--- src/rtl/reaction_game_ctrl.sv ---
// Reaction-time game controller: sequences LED cues, external delay and
// reaction counters, and keeps per-game total, last and best scores.
module reaction_game_ctrl #(
  parameter int WIDTH   = 13,
  parameter int ROUNDS  = 3,
  parameter int TIMEOUT = 5000,
  parameter int PENALTY = 1000
) (
  input  logic             Clock,
  input  logic             CLRN,
  input  logic             buttonStart,
  input  logic             buttonHit,
  input  logic             buttonReset,
  input  logic             delayCounterDone,
  input  logic [WIDTH-1:0] scoreCounter,
  output logic             ledRed,
  output logic             ledGreen,
  output logic             delayCounterEnable,
  output logic             delayCounterClear,
  output logic             scoreCounterEnable,
  output logic             scoreCounterClear,
  output logic [WIDTH-1:0] displayScore,
  output logic [WIDTH-1:0] bestScore,
  output logic [3:0]       roundCount,
  output logic             falseStart,
  output logic             gameDone
);

  localparam logic [2:0] S_IDLE  = 3'd0;
  localparam logic [2:0] S_ARM   = 3'd1;
  localparam logic [2:0] S_WAIT  = 3'd2;
  localparam logic [2:0] S_GO    = 3'd3;
  localparam logic [2:0] S_FALSE = 3'd4;
  localparam logic [2:0] S_CAP   = 3'd5;
  localparam logic [2:0] S_DONE  = 3'd6;

  // Constants are clipped to the representable range so a large
  // TIMEOUT/PENALTY on a narrow build still behaves sensibly.
  localparam int MAXI  = (1 << WIDTH) - 1;
  localparam int TO_I  = (TIMEOUT > MAXI) ? MAXI : TIMEOUT;
  localparam int PEN_I = (PENALTY > MAXI) ? MAXI : PENALTY;

  localparam logic [WIDTH-1:0] TO_C  = TO_I[WIDTH-1:0];
  localparam logic [WIDTH-1:0] PEN_C = PEN_I[WIDTH-1:0];
  localparam logic [WIDTH-1:0] ONES  = {WIDTH{1'b1}};
  localparam logic [3:0]       RND_C = ROUNDS[3:0];

  logic [2:0]       state_q, state_d;
  logic [WIDTH-1:0] last_q, last_d;
  logic [WIDTH-1:0] total_q, total_d;
  logic [WIDTH-1:0] best_q, best_d;
  logic [WIDTH-1:0] sample_q, sample_d;
  logic [3:0]       round_q, round_d;
  logic             blk_q, blk_d;
  logic             fs_q;

  logic [WIDTH:0]   sum;
  logic [3:0]       round_inc;
  logic             sc_ge_to;
  logic             smp_lt_best;
  logic             hit_ok;

  // Datapath arithmetic is one bit wider so overflow is visible.
  assign sum         = {1'b0, total_q} + {1'b0, sample_q};
  assign sc_ge_to    = {1'b0, scoreCounter} >= {1'b0, TO_C};
  assign smp_lt_best = {1'b0, sample_q} < {1'b0, best_q};
  assign round_inc   = round_q + 4'd1;

  // A hit held over from the previous round is masked until released.
  assign hit_ok = buttonHit & ~blk_q;

  // Next-state and score bookkeeping; soft reset overrides everything.
  always_comb begin
    state_d  = state_q;
    last_d   = last_q;
    total_d  = total_q;
    best_d   = best_q;
    sample_d = sample_q;
    round_d  = round_q;
    unique case (state_q)
      S_IDLE, S_DONE: begin
        if (buttonStart) begin
          state_d = S_ARM;
          round_d = 4'd0;
          total_d = '0;
          last_d  = '0;
        end
      end
      S_ARM: begin
        state_d = S_WAIT;
      end
      S_WAIT: begin
        if (hit_ok) begin
          state_d = S_FALSE;
        end else if (delayCounterDone) begin
          state_d = S_GO;
        end
      end
      S_GO: begin
        if (hit_ok) begin
          state_d  = S_CAP;
          sample_d = sc_ge_to ? TO_C : scoreCounter;
        end else if (sc_ge_to) begin
          state_d  = S_CAP;
          sample_d = TO_C;
        end
      end
      S_FALSE: begin
        if (!buttonHit) begin
          state_d  = S_CAP;
          sample_d = PEN_C;
        end
      end
      S_CAP: begin
        last_d  = sample_q;
        total_d = sum[WIDTH] ? ONES : sum[WIDTH-1:0];
        best_d  = smp_lt_best ? sample_q : best_q;
        round_d = round_inc;
        state_d = (round_inc == RND_C) ? S_DONE : S_ARM;
      end
      default: begin
        state_d = S_IDLE;
      end
    endcase
    if (buttonReset) begin
      state_d = S_IDLE;
      last_d  = '0;
      total_d = '0;
      round_d = 4'd0;
      best_d  = best_q;
    end
  end

  // Hit mask: set on capture, cleared once the button is seen low.
  always_comb begin
    blk_d = blk_q;
    if (state_q == S_CAP) begin
      blk_d = 1'b1;
    end else if (!buttonHit) begin
      blk_d = 1'b0;
    end
  end

  // State and score registers.
  always_ff @(posedge Clock or negedge CLRN) begin
    if (!CLRN) begin
      state_q  <= S_IDLE;
      last_q   <= '0;
      total_q  <= '0;
      best_q   <= ONES;
      sample_q <= '0;
      round_q  <= 4'd0;
      blk_q    <= 1'b0;
      fs_q     <= 1'b0;
    end else begin
      state_q  <= state_d;
      last_q   <= last_d;
      total_q  <= total_d;
      best_q   <= best_d;
      sample_q <= sample_d;
      round_q  <= round_d;
      blk_q    <= blk_d;
      fs_q     <= (state_q == S_FALSE);
    end
  end

  // Cue and counter-control decode from the current state.
  always_comb begin
    ledRed             = 1'b0;
    ledGreen           = 1'b0;
    delayCounterEnable = 1'b0;
    delayCounterClear  = 1'b0;
    scoreCounterEnable = 1'b0;
    scoreCounterClear  = 1'b0;
    gameDone           = 1'b0;
    unique case (state_q)
      S_IDLE, S_ARM: begin
        delayCounterClear = 1'b1;
        scoreCounterClear = 1'b1;
      end
      S_WAIT: begin
        ledRed             = 1'b1;
        delayCounterEnable = 1'b1;
      end
      S_GO: begin
        ledGreen           = 1'b1;
        scoreCounterEnable = 1'b1;
      end
      S_FALSE: begin
        ledRed   = 1'b1;
        ledGreen = 1'b1;
      end
      S_DONE: begin
        gameDone = 1'b1;
      end
      default: begin
        gameDone = 1'b0;
      end
    endcase
  end

  // falseStart only on the first FALSE cycle; fs_q remembers the last one.
  assign falseStart   = (state_q == S_FALSE) & ~fs_q;
  assign displayScore = (state_q == S_DONE) ? total_q : last_q;
  assign bestScore    = best_q;
  assign roundCount   = round_q;

endmodule

--- config.mk ---
export PLATFORM = ihp-sg13g2
export DESIGN_NAME = reaction_game_ctrl
export DESIGN_NICKNAME = d
export VERILOG_FILES = /design/src/rtl/reaction_game_ctrl.sv
export SDC_FILE = /design/constraint.sdc
export NUM_CORES = 1
export LEC_CHECK = 0
export BUFFER_PORTS_ARGS = -buffer_cell sg13g2_buf_4
export CORE_MARGIN = 20
export CORE_UTILIZATION = 30
export DETAILED_ROUTE_END_ITERATION = 7
export PLACE_DENSITY = 0.5
export SYNTH_ARGS = -nofsm -noshare
export SYNTH_HDL_FRONTEND = slang
export SYNTH_SLANG_ARGS = --single-unit
--- constraint.sdc ---
create_clock -name Clock -period 1.7 [get_ports Clock]
set_input_delay 0.085 -clock Clock [delete_from_list [all_inputs] [get_ports Clock]]
set_output_delay 0.085 -clock Clock [all_outputs]
set_load 0.005 [all_outputs]
==> results summary, run 1 <==
The maximum fanout along the worst path is 8. The placed instance count is 535. The first-pass GRT wire length came out at 24300 um.

The count of input and output buffers is 56. The element type at the critical path start is a flop. The sink count of the clock tree is 61. In this run the number of H-tree levels came out at 4. For this run, the number of standard cells in the final layout without fillers is roughly 560. The total area of multi-input combinational cells came out at 3350 um2. Counting the fill cells in the layout gives 1440. The root buffer cell chosen for the clock tree is buf_8. The effective utilization at floorplan came out at 31.1%. The worst-skew pair later-pin latency is 290 ps. The buffer and inverter count on the worst path is 2. The final antenna-violating net count is 0.

The post-detailed-routing wire length came out at 15300 um. By instance count, the leading cell after synthesis is dfrbpq_1. The synthesized area divided by synthesized cell count came out at about 15 um2. VDD sags by at most 15700 uV. The clock period minus final worst setup slack is 1580 ps.

From synthesis to final layout, the design area changed by 25.2%. The global placer's final weighted congestion is 0.486. The number of iterations in the first detailed-routing pass is 4.

The site row count is 39. At the pin with the least slew margin, the transition time is 385 ps. The final hold violation count came out at 0. The I/O pin total is 57. The worst hold-check path type is input pin to flop. After detailed placement, the total cell area comes to roughly 7900 um2. Once layout is complete, the utilization of the core stands at between 30 and 40%. By area the synthesized netlist is led by dfrbpq_1 43%, mux2_1 9.6%, o21ai_1 4.9%. The worst path uses between 90% and 100% of the clock period. The cell count of the worst reg-to-reg path is 10. After legalization and detailed placement, the total HPWL measured between 10000 and 15000 um. The startpoint identified for the worst hold timing path is scoreCounter[6]. The cell count after synthesis came out at 462. The worst clock skew on the final layout is around 5 ps. The flop and latch count out of synthesis is 61.

For the worst setup path, the data arrival time is 1740 ps. For this run, the number of Yosys warnings is 1. TritonCTS built the clock tree. The total standard cell area after synthesis came out at 6970 um2. The chip height is 192 um. The checks that failed: max-fanout violations. The signal on the critical path passes through nand2_1 -> a221oi_1 -> or4_1 -> a21o_1 -> o21ai_1 -> a21oi_1 -> a221oi_1 -> buf_8 -> buf_1 -> nand3b_1.

The analysis attributes to cell leakage a power of just over 900 nW. The initial antenna violation count is 0. The mean number of vias per cell is 6.24. Data on the critical path is required at its endpoint by 1860 ps.

For this run, design rule violations remaining after detail routing come to 0. The hold-critical path endpoint is sample_q[6]$_DFFE_PN0P_. Summed over its instances, the top area cell type makes up a little over two fifths of the synthesized netlist area. In this design, the largest share of critical-path delay is due to compound AO/OA/AOI/OAI gates. The number of global-route vias before repair came out at roughly 3.6k.

The worst reg2reg path endpoint is total_q[8]$_DFFE_PN0P_. The ratio of cells with drive above 1 in the final layout came out at 15.9%. The setup check on the worst reg-to-reg path leaves a slack of roughly 120 ps. The final max-slew violation count came out at 0.

The run finished, with violations left. The repair_antennas step left the layout with diodes totalling 0. The share of the yosys chip area belonging to registers is 42.9%. Among all flip-flop cells after synthesis, the most frequent one is dfrbpq_1. The post-route standard cell area excluding fillers is just under 9000 um2.

The worst register-to-register path begins at total_q[2]$_DFFE_PN0P_. The number of max-fanout violations in the final report is 1. Summed over all instances, the cell type with the most area after synthesis is dfrbpq_1. The relative slew slack came out at between 80 and 90%. Among the stages of the critical path, the cell type that occurs most often is a221oi_1.

The delay contributed by the slowest stage of the critical path came out at between 200 and 300 ps. The worst hold path stage count came out at 3. The tightest hold path in the finished design has a slack of between 30 and 40 ps. The core outline area is 22400 um2. The number of nets at the end of the flow came out at between 500 and 600. When the netlist entered floorplanning its net count stood at 481. The number of well taps is 0. The via count came out at 3502. The highest-delay cell along the critical path is or4_1.

The nature of the critical path endpoint is a flop. The setup path with the least slack is of type flop to flop. The final global-route overflow total came out at 0.

The die width came out at 192 um. The count of endpoints failing setup in the final report came out at 0. Counting instances in the post-synthesis netlist gives the leading cell types as 61 x dfrbpq_1, 49 x inv_1, 38 x o21ai_1. The clock buffer count from CTS is 17.

Dividing the detail-routed wire length by the instance count gives 27.4 um. The total track usage is 5.82%. The floorplan step defined a die boundary enclosing 37000 um2. Static timing analysis puts the maximum clock frequency at between 600 and 700 MHz. The count of unique library cells instantiated by Yosys is 29.

The sequential cell area in the final layout is around 3000 um2. The pin count of the biggest net entering global routing came out at 17. The number of max-cap violations is 0. In this run the deepest clock path goes through 2 buffers. Dividing total power by cell area gives a power density of 649 nW/um2. The count of routing violations after the opening detailed-route iteration came out at 180. After clock tree synthesis, the clock-pin slew on the worst setup and hold paths is 30 ps.
[power by group]
group,switching [W],internal (W)
clock,0.000535,0.00141
combinational,0.000634,0.000560
sequential,0.000222,0.00231
total,0.00139,0.00428
[per-stage QoR]
step                total power [W]  TNS (ps)  worst slack (ps)
CTS                         0.00571         0              3.69
floorplan                   0.00328         0               161
finish                      0.00567         0               124
global route                0.00593     -3.84             -3.84
detailed placement          0.00374         0              80.3
global placement            0.00372         0               102
[final cells by class]
type | count | share of cell area (%)
sequential | 61 | 34.3
multi-input combinational | 312 | 38.4
inverter | 49 | 3.08
clock inverter | 3 | 0.187
timing repair buffer | 119 | 15.5
clock buffer | 17 | 8.59
[kinds of logic (layout without fill, tap and decap cells)]
group	after synthesis	count (layout)	share of synthesized area, %
simple gates	148	148	18.8
compound gates	113	113	16.7
buf+inv	89	188	9.11
flops	61	61	42.9
mux	37	37	9.63
xor+xnor	14	14	2.92
[worst register-to-register path: stages (launching register included)]
cell	delay, ps
dfrbpq_1	230
nand2_1	70
a221oi_1	70
or4_1	270
a21o_1	150
o21ai_1	130
a21oi_1	90
a221oi_1	150
buf_8	140
buf_1	70
nand3b_1	80
[layer usage]
layer | track usage, % | up-vias | wire length, um
Metal3 | 9.11 | 49 | 6650
Metal2 | 14.8 | 1624 | 8490
Metal5 | 0 | - | 0
Metal1 | - | 1829 | -
Metal4 | 0 | 0 | 210
[flip-flops by register name, indices dropped and copies added (netlist names)]
name / cells
bestScore: 13
last_q: 13
sample_q: 13
total_q: 13
roundCount: 4
state_q: 3
blk_q: 1
fs_q: 1
[worst max path at each step]
stage / startpoint / endpoint / slack, ps / cells past startpoint
2_1_floorplan: sample_q[1]$_DFFE_PN0P_ / total_q[8]$_DFFE_PN0P_ / 160 / 12
3_3_place_gp: total_q[0]$_DFFE_PN0P_ / total_q[0]$_DFFE_PN0P_ / 100 / 10
3_5_place_dp: total_q[0]$_DFFE_PN0P_ / total_q[0]$_DFFE_PN0P_ / 80 / 10
4_1_cts: state_q[2]$_DFFE_PN0P_ / displayScore[0] / 4 / 8
5_1_grt: total_q[3]$_DFFE_PN0P_ / total_q[0]$_DFFE_PN0P_ / -4 / 10
6_report: total_q[2]$_DFFE_PN0P_ / total_q[8]$_DFFE_PN0P_ / 120 / 10
[timing repair]
item | in CTS | in global routing
endpoints found under the hold margin | 4 | 3
endpoints found under the setup margin | 0 | 16
setup buffers | 0 | 3
hold buffers | 2 | 1
gates resized for setup | 0 | 8
[layout by cell type, fill, tap and decap left out, drive strengths merged]
master	n
or4	3
nand4	3
or3	4
nor2	31
nand2	35
nor3	11
a221oi	10
xnor2	14
nand3	11
o21ai	38
a22oi	29
nand2b	14
or2	7
and2	10
nand3b	5
a21oi	27
a21o	9
buf	133
inv	52
dfrbpq	61
nor4	7
mux2	37
dlygate4sd3	3
nor2b	7
Note: power is estimated with default switching activity, not from simulation.
==> run 2: changes to the inputs <==
--- a/config.mk
+++ b/config.mk
@@ -7,9 +7,10 @@
 export LEC_CHECK = 0
 export BUFFER_PORTS_ARGS = -buffer_cell sg13g2_buf_4
 export CORE_MARGIN = 20
-export CORE_UTILIZATION = 30
+export CORE_UTILIZATION = 33
 export DETAILED_ROUTE_END_ITERATION = 7
-export PLACE_DENSITY = 0.5
+export GPL_TIMING_DRIVEN = 1
+export PLACE_DENSITY = 0.54
 export SYNTH_ARGS = -nofsm -noshare
 export SYNTH_HDL_FRONTEND = slang
 export SYNTH_SLANG_ARGS = --single-unit
==> run 2 against run 1 <==
Clock power hardly changed. Via count is 1.1% higher. Wire length is 0.66% lower. Flip-flop and latch count stayed put. The flow still finishes with violations (max-fanout violations). Largest cell class unchanged. Sequential share of layout area hardly changed. Critical path depth stayed put. Critical endpoint is now total_q[9]$_DFFE_PN0P_. First-iteration DRC count stayed put.
==> results summary, run 2 (synthesized netlist as in run 1, its figures left out) <==
The number of global-route vias before repair was 3642 (-0.027%). The post-route standard cell area excluding fillers came to 8710 um2 (-0.23%). The cell count of the worst reg-to-reg path came out at 10 (unchanged). The number of nets at the end of the flow came out at 581 (+0.35%). The sink count of the clock tree is 61 (unchanged). The Metal2 layer wirelength in the final routing came out at 8140 um (-4.1%). The final design utilization is 42.9% (+4.0 points).

The average wire per cell in the routed design came out at 27.1 um (-1.0%). The total placed instance area came out at 7860 um2 (about the same). The I/O pin total came out at 57 (unchanged). Leaving out fill and tap cells, the most frequent cell in the layout is dfrbpq_1. The hold-critical path endpoint is sample_q[5]$_DFFE_PN0P_. The worst hold path stage count was 3 (unchanged).

The startpoint identified for the worst register-to-register timing path is total_q[2]$_DFFE_PN0P_. The count of inserted antenna diode cells came out at 0 (unchanged). The run finished, with violations left. The count of input and output buffers is 56 (unchanged). The count of endpoints failing setup in the final report is 0 (unchanged). The chip height came to 185 um (-3.7%). The setup slack of the most critical reg-to-reg path was 60 ps (-60 ps).

The post-detailed-routing wire length is 15200 um (-0.66%). The highest achievable clock rate is 610 MHz (-3.8%). The clock buffer count from CTS is 17 (unchanged). The initial antenna violation count came out at 0 (unchanged). The pin slew with the least headroom to its limit is 313 ps (-71.9 ps).

The relative slew slack came to 87.5% (+2.9 points). The worst-case clock buffer depth came to 2 (unchanged). The required time of the critical path is 1860 ps (about the same). The core outline area came to 20300 um2 (-9.6%). The worst endpoint data arrival time came out at 1800 ps (+60 ps). The number of well taps is 0 (unchanged). The final global-route overflow total was 0 (unchanged).

The period utilization is 96.4% (+3.7 points). TritonCTS built the clock tree. The final max-slew violation count came out at 0 (unchanged). The maximum fanout along the worst path came out at 7 (-1). The die width came out at 185 um (-3.7%). The residual DRC count was 0 (unchanged). The startpoint of the tightest hold check path is scoreCounter[5].

The number of max-cap violations came out at 0 (unchanged). The synthesis-to-layout area growth is 24.9%. The worst reg2reg path endpoint is total_q[9]$_DFFE_PN0P_.

The total number of H-tree levels came out at 4 (unchanged). The number of max-fanout violations in the final report came out at 1 (unchanged). The number of iterations in the first detailed-routing pass is 4 (unchanged). The setup path with the least slack is of type flop to flop. The worst setup path is launched from a flop. The floorplan die area is 34400 um2 (-7.2%). The areal power density over the cells came out at 648 nW/um2 (-0.28%). The site row count is 37 (-5.1%). The leakage power figure is 774 nW (-15%). The checks that failed: max-fanout violations. The count of routing violations after the opening detailed-route iteration is 180 (unchanged). The total track usage is 6.17% (+0.35 points). The final hold violation count came out at 0 (unchanged). The global placer's final weighted congestion came out at 0.495 (+1.8%). The via count was 3540 (+1.1%).

The worst clock skew on the final layout is 4.13 ps (-0.853 ps). The mean number of vias per cell came out at 6.29 (+0.73%). The effective utilization at floorplan came to 34.4% (+3.3 points). The cell at the root of the clock tree is buf_8. The clock-pin slew on the worst setup and hold paths came to 30 ps (about the same). The nature of the critical path endpoint is a flop. The detailed-routed wire length on Metal3 is 6630 um (-0.29%). The worst-skew pair later-pin latency came to 290 ps (about the same). The first-pass GRT wire length was 24100 um (-0.98%).

The final antenna-violating net count came out at 0 (unchanged). The clock period minus final worst setup slack was 1640 ps (+62.3 ps). The minimum hold slack came out at 38.0 ps (+6.75 ps).

The detailed placement HPWL is 12200 um (-1.1%). Leaving out fill and tap cells, the most frequent cells in the layout are 61 x dfrbpq_1, 57 x buf_4, 55 x buf_1, 51 x inv_1, 38 x o21ai_1. The pin count of the biggest net entering global routing is 17 (unchanged). The min-delay analysis places its worst path in the category input pin to flop. The maximum VDD drop is 22400 uV (+42%).

The ratio of cells with drive above 1 in the final layout is 15.3% (-0.59 points). The length of routed Metal4 wiring came out at 472 um (+120%).
## run 2: cell count changes in the layout (fill, tap and decap cells not counted), sizes merged
cell and change:
buf +2
## run 2: repair_timing
item | in CTS | in global routing
hold buffers | 3 | 0
endpoints found under the hold margin | 6 | 0
setup endpoints to repair | 0 | 29
resized for setup | 0 | 6
setup buffers | 0 | 2
## run 2: critical path, stage by stage (launching register included)
cell	delay [ps]
dfrbpq_1	240
nand2_1	70
a221oi_1	70
or4_1	260
buf_1	100
a221oi_1	170
nor4_2	80
a221oi_1	220
buf_1	130
buf_1	100
nand3_1	70
## run 2: worst max path at each step
stage / from / endpoint / slack (ps) / depth (start not counted)
6_report: total_q[2]$_DFFE_PN0P_ / total_q[9]$_DFFE_PN0P_ / 60 / 10
5_1_grt: total_q[1]$_DFFE_PN0P_ / total_q[9]$_DFFE_PN0P_ / -9 / 10
4_1_cts: total_q[2]$_DFFE_PN0P_ / total_q[8]$_DFFE_PN0P_ / 40 / 9
3_5_place_dp: total_q[2]$_DFFE_PN0P_ / total_q[8]$_DFFE_PN0P_ / 60 / 9
3_3_place_gp: sample_q[2]$_DFFE_PN0P_ / bestScore[8]$_DFFE_PN1P_ / 130 / 10
2_1_floorplan: sample_q[1]$_DFFE_PN0P_ / total_q[8]$_DFFE_PN0P_ / 160 / 12
## run 2: stage by stage
step | instances | TNS, ps | power (W) | setup WS, ps
after floorplan | 462 | 0 | 0.00328 | 161
after global placement | 538 | 0 | 0.00370 | 129
after detailed placement | 538 | 0 | 0.00371 | 58.2
after CTS | 561 | 0 | 0.00567 | 39.0
after global routing | 563 | -8.99 | 0.00590 | -8.99
final | 563 | 0 | 0.00564 | 61.7
## run 2: per-layer routing
| metal | up-vias | global-route usage [%] | part of all wire (%) |
|---|---|---|---|
| Metal3 | 75 | 9.72 | 43 |
| Metal4 | 0 | 0.0925 | 3.1 |
| Metal1 | 1835 | - | - |
| Metal5 | - | 0 | 0 |
| Metal2 | 1630 | 15.5 | 53 |
## run 2: area by class of cell
type	count	area, um2
fillers	1274	11600
multi-input cells	312	3350
flip-flops and latches	61	2990
repair buffers	121	1330
clock buffers	17	749
inverters	49	269
clock inverters	3	16.3
## run 2: report_power, final
part	total, W	switching, W	internal [W]
Sequential	0.00250	0.000197	0.00230
Combinational	0.00120	0.000640	0.000559
Clock	0.00194	0.000529	0.00141
Total	0.00564	0.00137	0.00427
==> run 3: changes to the inputs <==
==> constraint.sdc (replaced) <==
create_clock -name Clock -period 1.7 [get_ports Clock]
set_input_delay 0.17 -clock Clock [delete_from_list [all_inputs] [get_ports Clock]]
set_output_delay 0.17 -clock Clock [all_outputs]
set_load 0.005 [all_outputs]
==> run 3 against run 2 <==
The flow still finishes with violations (max-fanout violations). Clock power about the same. Sequential share of layout area increased by 0.32 points. Total power decreased by 0.18%. Non-clock buffer count decreased by 6.
==> results summary, run 3 (synthesized netlist as in run 1, its figures left out) <==
The final global-route overflow total came to 0 (unchanged). The global placer's final weighted congestion came out at 0.488 (-1.4%). The count of input and output buffers is 56 (unchanged). The worst setup timing slack at the placement stage was 54.6 ps (-3.65 ps).

The period utilization came to 95.9% (-0.50 points). The count of hold buffers inserted by post-cts repair came out at 0 (-3). TritonCTS built the clock tree. The chip height came out at 185 um (unchanged).

The most common cell after layout, fill and taps aside is buf_4. The mean number of vias per cell is 6.34 (+0.79%). The clock buffer count from CTS was 17 (unchanged). The leakage power figure was 781 nW (+0.84%). The worst clock skew on the final layout is 6.08 ps (+1.96 ps). Leaving out fill and tap cells, the most frequent cells in the layout are 58 x buf_4, 57 x dfrbpq_1, 52 x inv_1, 50 x buf_1, 38 x o21ai_1. The sink count of the clock tree is 61 (unchanged). The count of endpoints failing setup in the final report was 0 (unchanged). The total number of H-tree levels is 4 (unchanged). The placed instance count was 534 (-0.74%).

The ratio of cells with drive above 1 in the final layout came out at 16.2% (+0.88 points). The final antenna-violating net count came out at 0 (unchanged). The first-pass GRT wire length is 24300 um (+1.2%). The initial antenna violation count came out at 0 (unchanged).

The number of well taps came to 0 (unchanged). The relative slew slack came out at 87.2% (-0.34 points). The number of max-cap violations was 0 (unchanged). The total area of multi-input combinational cells is 3350 um2 (-0.11%).

The detailed placement HPWL came out at 12400 um (+2.0%). The sequential cell area in the final layout came out at 3000 um2 (+0.24%). The startpoint-to-endpoint class of the critical path is flop to flop. The residual DRC count came to 0 (unchanged).

The number of iterations in the first detailed-routing pass is 4 (unchanged). The number of max-fanout violations in the final report came out at 1 (unchanged). The worst endpoint data arrival time is 1780 ps (-20 ps). The run finished, with violations left. The number of global-route vias before repair came to 3615 (-0.74%).

The pin slew with the least headroom to its limit came out at 322 ps (+8.42 ps). The post-route standard cell area excluding fillers came to 8650 um2 (-0.69%). The clock period minus final worst setup slack came out at 1630 ps (-8.56 ps). The nature of the critical path endpoint is a flop. The die width came out at 185 um (unchanged).

The highest achievable clock rate is 614 MHz (+0.53%). The floorplan die area came out at 34400 um2 (unchanged). The final reports fail on max-fanout violations.

The average wire per cell in the routed design was 27.9 um (+2.9%). The combinational power share came out at 20.9% (-0.4 points). The total placed instance area was 7830 um2 (-0.35%). The site row count came out at 37 (unchanged). The cell at the root of the clock tree is buf_8. The switching power came out at 0.00136 W (-0.55%). The worst-case clock buffer depth is 2 (unchanged). The number of nets at the end of the flow is 575 (-1.0%).

The clock-pin slew on the worst setup and hold paths came out at 30 ps (about the same). The pin count of the biggest net entering global routing came out at 17 (unchanged). The part of the total power dissipated in the clock network came out at 34.4% (about the same). The Metal2 layer wirelength in the final routing came to 8510 um (+4.5%). The required time of the critical path is 1850 ps (about the same).

The final max-slew violation count is 0 (unchanged). The final hold violation count came out at 0 (unchanged). The final instance count without filler cells came out at 557 (-1.1%). The length of routed Metal4 wiring came to 487 um (+3.2%).

The fraction of power spent switching nets is 24.1% (-0.090 points). The count of inserted antenna diode cells came out at 0 (unchanged). The worst-skew pair later-pin latency is 290 ps (about the same). The setup slack after layout came out at 70.3 ps (+8.56 ps). The areal power density over the cells is 651 nW/um2 (+0.51%). The core outline area is 20300 um2 (unchanged). The post-detailed-routing wire length was 15500 um (+1.8%). The I/O pin total is 57 (unchanged). The via count came out at 3530 (-0.28%). The tightest min-delay check is of the input pin to flop type. The total of fill cells in the finished design came out at 1253 (-1.6%). The total track usage came out at 6.29% (+0.13 points). The synthesis-to-layout area growth came out at 24.0%.

The fraction of power consumed by sequential logic is 44.7% (+0.4 points). The effective utilization at floorplan was 34.4% (unchanged). The detailed-routed wire length on Metal3 came to 6520 um (-1.6%). The internal power consumption is 0.00427 W (about the same). The setup slack of the most critical reg-to-reg path came to 70 ps (about the same). The maximum VDD drop is 15600 uV (-30%). The count of routing violations after the opening detailed-route iteration is 233 (+29%). The worst setup path is launched from a flop.

The maximum fanout along the worst path came out at 8 (+1).
run 3: worst paths after layout:
check	to	cells past startpoint	startpoint
max in group asynchronous	sample_q[2]$_DFFE_PN0P_	3	CLRN
worst min-delay path	state_q[0]$_DFFE_PN0P_	2	buttonReset
worst min register to register	blk_q$_DFFE_PN0P_	2	blk_q$_DFFE_PN0P_
min in group asynchronous	bestScore[8]$_DFFE_PN1P_	1	CLRN
worst max-delay path	total_q[6]$_DFFE_PN0P_	9	total_q[0]$_DFFE_PN0P_
worst max register to register	total_q[6]$_DFFE_PN0P_	9	total_q[0]$_DFFE_PN0P_
run 3: per-stage QoR:
| step | hold WS (ps) | setup TNS (ps) | utilization, % | power, W |
|---|---|---|---|---|
| 6_report | 33.0 | 0 | 42.7 | 0.00563 |
| 5_1_grt | 20.9 | -12.5 | 42.7 | 0.00589 |
| 4_1_cts | 21.5 | 0 | 42.4 | 0.00567 |
| 3_5_place_dp | 289 | 0 | 38.6 | 0.00371 |
| 3_3_place_gp | 287 | 0 | 38.6 | 0.00369 |
| 2_1_floorplan | 267 | 0 | - | 0.00328 |
run 3: final cells by class:
cell class	instances	share of cell area, %
flip-flops and latches	61	34.6
repair buffers	115	14.7
multi-input cells	312	38.8
clock inverters	3	0.189
clock buffers	17	8.67
inverters	49	3.08
run 3: power groups by stage:
stage | combinational [W] | clock, W | sequential, W
2_1_floorplan | 0.000885 | 0 | 0.00239
3_3_place_gp | 0.00117 | 0 | 0.00252
3_5_place_dp | 0.00118 | 0 | 0.00253
4_1_cts | 0.00119 | 0.00196 | 0.00252
5_1_grt | 0.00131 | 0.00203 | 0.00255
6_report | 0.00118 | 0.00194 | 0.00252
run 3: repair_timing:
action	CTS	global route
gates resized for setup	1	9
pin swaps	0	4
endpoints found under the setup margin	6	21
setup buffers	0	3
run 3: routing by layer:
| metal | vias to the layer above | part of all wire (%) | track usage [%] |
|---|---|---|---|
| Metal3 | 75 | 42 | 9.67 |
| Metal2 | 1630 | 55 | 16.3 |
| Metal1 | 1825 | - | - |
| Metal5 | - | 0 | 0 |
| Metal4 | 0 | 3.1 | 0 |
run 3: worst max-delay path: stages, from the launching register on:
cell and delay, ps:
dfrbpq_1 170, nand2_1 90, a221oi_1 100, or4_1 270, a21o_1 150, o21ai_1 140, a21oi_1 100, a221oi_1 180
buf_4 200, nand4_1 90
